==> src/rtl/serial_div_ctrl.sv <==
// Unsigned restoring divider. The trial subtraction A - M runs bit-serially
// through one full-adder cell, one bit per clock. A host starts a division
// with start, watches busy, and collects quotient/remainder when done pulses.

// Single-bit full adder; the only arithmetic element in the divider.
module full_add (
    input  logic a,
    input  logic b,
    input  logic c,
    output logic sum,
    output logic carry
);

    assign sum   = a ^ b ^ c;
    assign carry = (a & b) | (a & c) | (b & c);

endmodule

module serial_div_ctrl #(
    parameter int WIDTH = 4
) (
    input  logic             clk,
    input  logic             rst,
    input  logic             start,
    input  logic [WIDTH-1:0] dividend,
    input  logic [WIDTH-1:0] divisor,
    output logic             busy,
    output logic             done,
    output logic [WIDTH-1:0] quotient,
    output logic [WIDTH-1:0] remainder,
    output logic             div_by_zero
);

    // Counters must reach WIDTH (bit counter walks WIDTH+1 bits).
    localparam int CW = $clog2(WIDTH + 1);

    typedef enum logic [2:0] {
        IDLE,
        SHIFT,
        SUB,
        DECIDE,
        DONE
    } state_t;

    state_t         state;

    logic [WIDTH:0]   a_reg;     // partial remainder, one guard bit
    logic [WIDTH-1:0] q_reg;     // dividend shifting out, quotient shifting in
    logic [WIDTH:0]   m_reg;     // zero-extended divisor
    logic [WIDTH:0]   t_reg;     // trial difference A - M, built bit by bit
    logic             cy;        // serial carry; final value = no-borrow
    logic [CW-1:0]    it_cnt;    // quotient bits produced so far
    logic [CW-1:0]    bit_cnt;   // bit position inside the serial subtract

    logic             fa_a;
    logic             fa_b;
    logic             fa_sum;
    logic             fa_carry;

    logic [WIDTH:0]   a_next;
    logic [WIDTH-1:0] q_next;

    // Serial-subtract operands and the restore/commit decision values.
    always_comb begin
        fa_a   = a_reg[bit_cnt];
        fa_b   = ~m_reg[bit_cnt];
        a_next = cy ? t_reg : a_reg;
        q_next = {q_reg[WIDTH-1:1], cy};
    end

    // A + ~M + 1, one bit per clock, carry held in cy between bits.
    full_add u_fa (
        .a     (fa_a),
        .b     (fa_b),
        .c     (cy),
        .sum   (fa_sum),
        .carry (fa_carry)
    );

    // Division sequencer with datapath registers and registered outputs.
    always_ff @(posedge clk) begin
        if (rst) begin
            state       <= IDLE;
            a_reg       <= '0;
            q_reg       <= '0;
            m_reg       <= '0;
            t_reg       <= '0;
            cy          <= 1'b0;
            it_cnt      <= '0;
            bit_cnt     <= '0;
            busy        <= 1'b0;
            done        <= 1'b0;
            quotient    <= '0;
            remainder   <= '0;
            div_by_zero <= 1'b0;
        end else begin
            case (state)
                IDLE: begin
                    done <= 1'b0;
                    if (start) begin
                        q_reg  <= dividend;
                        m_reg  <= {1'b0, divisor};
                        a_reg  <= '0;
                        it_cnt <= '0;
                        busy   <= 1'b1;
                        if (divisor == '0) begin
                            // Result registers load now so they are valid with done.
                            quotient    <= '1;
                            remainder   <= dividend;
                            div_by_zero <= 1'b1;
                            done        <= 1'b1;
                            state       <= DONE;
                        end else begin
                            div_by_zero <= 1'b0;
                            state       <= SHIFT;
                        end
                    end
                end

                SHIFT: begin
                    a_reg   <= {a_reg[WIDTH-1:0], q_reg[WIDTH-1]};
                    q_reg   <= {q_reg[WIDTH-2:0], 1'b0};
                    bit_cnt <= '0;
                    cy      <= 1'b1;
                    state   <= SUB;
                end

                SUB: begin
                    t_reg[bit_cnt] <= fa_sum;
                    cy             <= fa_carry;
                    bit_cnt        <= bit_cnt + CW'(1);
                    if (bit_cnt == CW'(WIDTH)) begin
                        state <= DECIDE;
                    end
                end

                DECIDE: begin
                    a_reg  <= a_next;
                    q_reg  <= q_next;
                    it_cnt <= it_cnt + CW'(1);
                    if (it_cnt == CW'(WIDTH - 1)) begin
                        // Load results from the next-state values so they
                        // appear in the same cycle as done.
                        quotient  <= q_next;
                        remainder <= a_next[WIDTH-1:0];
                        done      <= 1'b1;
                        state     <= DONE;
                    end else begin
                        state <= SHIFT;
                    end
                end

                DONE: begin
                    done  <= 1'b0;
                    busy  <= 1'b0;
                    state <= IDLE;
                end

                default: begin
                    done  <= 1'b0;
                    busy  <= 1'b0;
                    state <= IDLE;
                end
            endcase
        end
    end

endmodule

==> config.mk <==
export PLATFORM = ihp-sg13g2
export DESIGN_NAME = serial_div_ctrl
export DESIGN_NICKNAME = d
export VERILOG_FILES = /design/src/rtl/serial_div_ctrl.sv
export SDC_FILE = /design/constraint.sdc
export NUM_CORES = 1
export LEC_CHECK = 0
export ABC_CLOCK_PERIOD_IN_PS = 1160
export BUFFER_PORTS_ARGS = -buffer_cell sg13g2_buf_4
export CAP_MARGIN = 20
export CORE_ASPECT_RATIO = 1.25
export CORE_MARGIN = 20
export CORE_UTILIZATION = 53
export DETAILED_ROUTE_END_ITERATION = 12
export HOLD_SLACK_MARGIN = 0.12
export PLACE_DENSITY = 0.82
export SLEW_MARGIN = 20
export SYNTH_ARGS = -nofsm -noshare
export SYNTH_HDL_FRONTEND = slang
export SYNTH_HIERARCHICAL = 1
export SYNTH_SLANG_ARGS = --single-unit
==> constraint.sdc <==
create_clock -name clk -period 1.16 [get_ports clk]
set_input_delay 0 -clock clk [delete_from_list [all_inputs] [get_ports clk]]
set_output_delay 0 -clock clk [all_outputs]
set_load 0.05 [all_outputs]
==> results.yml, run 1 <==
final_layout:
  finish.utilization: 0.711
  nets: 356
  drive_gt1_frac: 0.137
  syn_to_final_growth_pct: 26.1
  multi_input_area_sq_um: 1770
  ff_latch_area_sq_um: 1920
  fillers: 347
  diodes: 0
synthesis:
  synthTopCellsByArea: "dfrbpq_1 49%, a21oi_1 6.9%, mux2_1 6.0%"
  synth_cell_types: 32
  avgSynthCellArea_sq_um: 16.2
  ys_seq_elements: 39
  syn_area_sq_um: 3930
  synth_seq_area_share: 0.486
  synth_top_area_share: 0.486
  yosysTopAreaCell: "dfrbpq_1"
  yosysMostFrequentCell: "dfrbpq_1"
  yosys_warnings: 4
  synth_top_cells_by_count: "39 x dfrbpq_1, 30 x a21oi_1, 25 x nand2_1, 16 x inv_1, 15 x nor2_1"
  synthCells: 243
  synth-main-ff-cell: "dfrbpq_1"
critical_path:
  critPathArrivalTime_ns: 1.27
  critPathLaunchType: "flop"
  path_common_cell: "xnor2_1"
  crit_type: "reg -> reg"
  cpMaxStageDelayCell: "mux4_1"
  end_kind: "flop"
  cp_top_family: "multiplexers"
  path_cells: "mux4_1 -> nand2b_1 -> xnor2_1 -> xnor2_1 -> buf_2 -> nand4_1 -> a21oi_1"
  cp_max_fo: 5
  rrSetupSlack_ns: -0.006
  slowest_delay_ns: 0.22
  path_buf_inv: 1
  r2r_start: "bit_cnt[0]$_SDFFE_PP0P_"
  reg2reg_depth: 7
  r2r_end: "t_reg[4]$_SDFFE_PP0P_"
  cp.required_ns: 1.26
pwr:
  p_per_area_nw_per_um2: 588
  peakVddDrop_mv: 7.70
  power.total_uw: 2920
  power_leakage_uw: 0.150
cts:
  numCtsBuffers: 9
  cts_tree: "done"
  h-tree-depth: 3
  path_clk_slew_ns: 0.04
  clock_latency_ns: 0.23
  clockBufferDepth: 2
  clock_sinks: 39
  root_buffer: "buf_4"
routing:
  drt_iter0_markers: 139
  drc: 0
  drt-total-wl_um: 7200
  vias: 1959
  drtAntennaViolNets: 0
  drt_pass1_iterations: 4
  wl_per_cell_um: 20.9
  avgViaCountPerCell: 5.69
floorplan:
  dieHeight_um: 136
  start_util: 0.564
  rows: 24
  taps: 0
  die_area_sq_um: 16000
  coreArea_sq_um: 6970
  die_w_um: 117
  ios: 22
global_route:
  grt_max_degree: 9
  gr-total-overflow: 0
  grt_pass1_vias: 1912
  track_usage: 0.0650
  antenna_found_initial: 0
  grt_pass1_wl_um: 11400
timing:
  tightest_slew_ns: 0.286
  drv_slew: 0
  period_minus_slack_ns: 1.17
  hold_slack_ns: 0.303
  postLayoutSetupSlackWorst_ns: -0.00627
  min_period_over_period: 1.01
  final-setup-viol-count: 1
  slew-limit-headroom: 0.886
  drv_fanout: 0
  fmax_mhz: 857
  worst_clock_skew_ns: 0.00350
  final-hold-violation-count: 0
  rsz0062_at_grt: "true"
outcome:
  outcome: "finished with violations"
  violations: "negative setup slack"
worst_hold_path:
  hp-start: "m_reg[0]$_SDFFE_PP0P_"
  hold_depth: 2
  min_path_type: "reg -> reg"
  min_delay_worst_endpoint: "m_reg[0]$_SDFFE_PP0P_"
placement:
  place_ws_ns: -0.0109
  gp_congestion: 0.481
  port_buffers: 21
  dp_hpwl_um: 5490
job:
  max-cap-violations: 0
## kinds of logic after synthesis
logic type / share of synthesized area
AND/OR/NAND/NOR: 0.224
AO/OA/AOI/OAI: 0.146
flip-flops: 0.486
buffers and inverters: 0.0646
multiplexers: 0.0697
XOR/XNOR: 0.00738
other: 0.00185
## final cells by class
class                   instances  area share
clock buffers                   9      0.0264
clock inverters                 1     0.00110
inverters                      17      0.0194
multi-input cells             171       0.358
flip-flops and latches         39       0.387
tie cells                      39      0.0571
repair buffers                 68       0.151
## worst min-delay path, cell delays in order, from the launching register on
cell and delay, ns:
dfrbpq_1 0.18, nand2_1 0.04, a21oi_1 0.05
## layer usage
| metal | track usage | vias to the layer above | wire [um] |
|---|---|---|---|
| Metal1 | - | 1046 | - |
| Metal2 | 0.186 | 853 | 4020 |
| Metal5 | 0 | - | 0 |
| Metal4 | 0.00124 | 0 | 384 |
| Metal3 | 0.0884 | 60 | 2790 |
## worst max path at each step
stage                                        from                  endpoint  slack, ns  cells after the start
final                     bit_cnt[0]$_SDFFE_PP0P_     t_reg[4]$_SDFFE_PP0P_     -0.006                      7
after global routing      bit_cnt[0]$_SDFFE_PP0P_     t_reg[4]$_SDFFE_PP0P_      -0.06                      7
after CTS                   state[1]$_SDFFE_PP0P_  quotient[2]$_SDFFE_PP0P_       0.02                      5
after detailed placement  bit_cnt[0]$_SDFFE_PP0P_     t_reg[2]$_SDFFE_PP0P_      -0.01                      6
after global placement    bit_cnt[0]$_SDFFE_PP0P_     t_reg[3]$_SDFFE_PP0P_       0.03                      6
after floorplan           bit_cnt[0]$_SDFFE_PP0P_     t_reg[2]$_SDFFE_PP0P_       0.02                      7
## stage by stage
| stage | setup TNS [ns] | cell area, sq um | cells |
|---|---|---|---|
| after global placement | 0 | 4610 | 321 |
| after CTS | 0 | 4920 | 342 |
| after global routing | -0.171 | 4960 | 344 |
| after detailed placement | -0.0267 | 4610 | 321 |
| after floorplan | 0 | 4220 | 281 |
| final | -0.00627 | 4960 | 344 |
## cells in the final DEF (no fill, tap or decap), types with 13 or more instances in the layout
cell and n:
a21oi_1 29, tiehi 39, buf_1 33, nand2_1 24, buf_4 31, dfrbpq_1 35, inv_1 16, nor2_1 14
mux2_1 13
## where the power goes
group          switching (uW)  internal (uW)
sequential               41.2           1900
combinational             214            174
clock                     299            287
total                     554           2360
## timing repair
item | CTS | global route
gates resized for setup | 1 | 10
hold buffers | 10 | 0
endpoints found under the setup margin | 4 | 14
setup buffers | 1 | 2
endpoints found under the hold margin | 21 | 0
pin swaps | 1 | 5
No activity file was read; power rests on OpenSTA's default activity.
==> inputs of run 2 (changes only) <==
CORE_ASPECT_RATIO = 0.9   (was 1.25)
PLACE_DENSITY = 0.81   (was 0.82)
==> results.yml, run 2 (synthesis results as in run 1) <==
final_layout:
  mostFrequentLayoutCell: "tiehi"
  nets: 355
  ff_latch_area_sq_um: 1910
  drive_gt1_frac: 0.120
  fillers: 335
  diodes: 0
  syn_to_final_growth_pct: 25.6
  multi_input_area_sq_um: 1780
  final_cell_mix: "39 x tiehi, 37 x dfrbpq_1, 35 x buf_1"
  finish.utilization: 0.724
routing:
  drtAntennaViolNets: 0
  avgViaCountPerCell: 5.52
  vias: 1893
  wl_per_cell_um: 20.6
  drc: 0
  drt_pass1_iterations: 4
  drt_iter0_markers: 99
  drt-total-wl_um: 7080
global_route:
  antenna_found_initial: 0
  gr-total-overflow: 0
  grt_max_degree: 9
  grt_pass1_vias: 1950
  track_usage: 0.0672
  grt_pass1_wl_um: 11700
timing:
  worst_clock_skew_ns: 0.00510
  setup_tns_ns: 0
  slew-limit-headroom: 0.891
  hold_slack_ns: 0.302
  tightest_slew_ns: 0.273
  period_minus_slack_ns: 1.14
  drv_fanout: 0
  drv_slew: 0
  fmax_mhz: 880
  final-hold-violation-count: 0
  rsz0062_at_grt: "true"
  min_period_over_period: 0.979
  final-setup-viol-count: 0
pwr:
  power_leakage_uw: 0.141
  peakVddDrop_mv: 7.76
  power.total_uw: 2900
  p_per_area_nw_per_um2: 587
placement:
  port_buffers: 21
  gp_congestion: 0.492
  dp_hpwl_um: 5530
cts:
  clock_latency_ns: 0.23
  numCtsBuffers: 9
  root_buffer: "buf_4"
  cts_tree: "done"
  path_clk_slew_ns: 0.04
  clockBufferDepth: 2
  clock_sinks: 39
  h-tree-depth: 3
floorplan:
  rows: 20
  start_util: 0.576
  die_w_um: 131
  dieHeight_um: 122
  ios: 22
  taps: 0
  die_area_sq_um: 15900
  coreArea_sq_um: 6820
job:
  max-cap-violations: 0
critical_path:
  critPathArrivalTime_ns: 1.23
  r2r_end: "t_reg[0]$_SDFFE_PP0P_"
  rrSetupSlack_ns: 0.02
  r2r_start: "bit_cnt[0]$_SDFFE_PP0P_"
  critPathLaunchType: "flop"
  crit_type: "reg -> reg"
  cpMaxStageDelayCell: "mux4_1"
  path_buf_inv: 0
  slowest_delay_ns: 0.22
  path_cells: "mux4_1 -> nand2b_1 -> xnor2_1 -> xnor2_1 -> mux2_1 -> nor2b_1"
  reg2reg_depth: 6
  cp_top_family: "multiplexers"
  path_common_cell: "xnor2_1"
  end_kind: "flop"
  cp_max_fo: 5
  cp.required_ns: 1.26
worst_hold_path:
  hp-start: "m_reg[2]$_SDFFE_PP0P_"
  min_path_type: "reg -> reg"
  hold_depth: 2
  min_delay_worst_endpoint: "m_reg[2]$_SDFFE_PP0P_"
outcome:
  outcome: "completed"
## run 2: layout make-up
cell class / instances / share of cell area
Tie cell: 39 / 0.0573
Clock buffer: 9 / 0.0265
Clock inverter: 1 / 0.00110
Multi-Input combinational cell: 171 / 0.360
Timing Repair Buffer: 67 / 0.148
Inverter: 17 / 0.0195
Sequential cell: 39 / 0.388
## run 2: worst max path at each step
stage	slack, ns	startpoint	cells past startpoint	endpoint
finish	0.02	bit_cnt[0]$_SDFFE_PP0P_	6	t_reg[0]$_SDFFE_PP0P_
global route	-0.06	bit_cnt[0]$_SDFFE_PP0P_	6	t_reg[2]$_SDFFE_PP0P_
CTS	0.002	bit_cnt[0]$_SDFFE_PP0P_	6	t_reg[0]$_SDFFE_PP0P_
detailed placement	0.02	bit_cnt[0]$_SDFFE_PP0P_	6	t_reg[2]$_SDFFE_PP0P_
global placement	0.04	bit_cnt[0]$_SDFFE_PP0P_	6	t_reg[3]$_SDFFE_PP0P_
floorplan	0.02	bit_cnt[0]$_SDFFE_PP0P_	7	t_reg[2]$_SDFFE_PP0P_
## run 2: where the power goes
group          internal (uW)  switching [uW]
Clock                    286             288
Combinational            168             220
Sequential              1900            34.2
Total                   2350             542
## run 2: repair_timing
action / CTS / global route
setup buffers: 0 / 1
hold endpoints to repair: 22 / 0
endpoints found under the setup margin: 0 / 9
hold buffers: 10 / 0
gates resized for setup: 0 / 6
## run 2: worst reg2reg max path: cells and delay by family, from the launching register on
kind                      cells  stage delay [ns]
muxes                         2             0.36
DFF                           1             0.21
xor gates and xnor gates      2             0.29
and+or+nand+nor               2             0.15
## run 2: routing by layer
| layer | track usage | routed length, um | vias up |
|---|---|---|---|
| Metal5 | 0 | 0 | - |
| Metal4 | 0 | 151 | 0 |
| Metal3 | 0.105 | 3080 | 37 |
| Metal2 | 0.174 | 3850 | 815 |
| Metal1 | - | - | 1041 |
## run 2: metrics by stage
step / instances / setup WS, ns / area (sq um)
floorplan: 281 / 0.0163 / 4220
global placement: 322 / 0.0422 / 4610
detailed placement: 322 / 0.0180 / 4610
CTS: 342 / 0.00183 / 4910
global route: 343 / -0.0608 / 4940
finish: 343 / 0.0238 / 4940
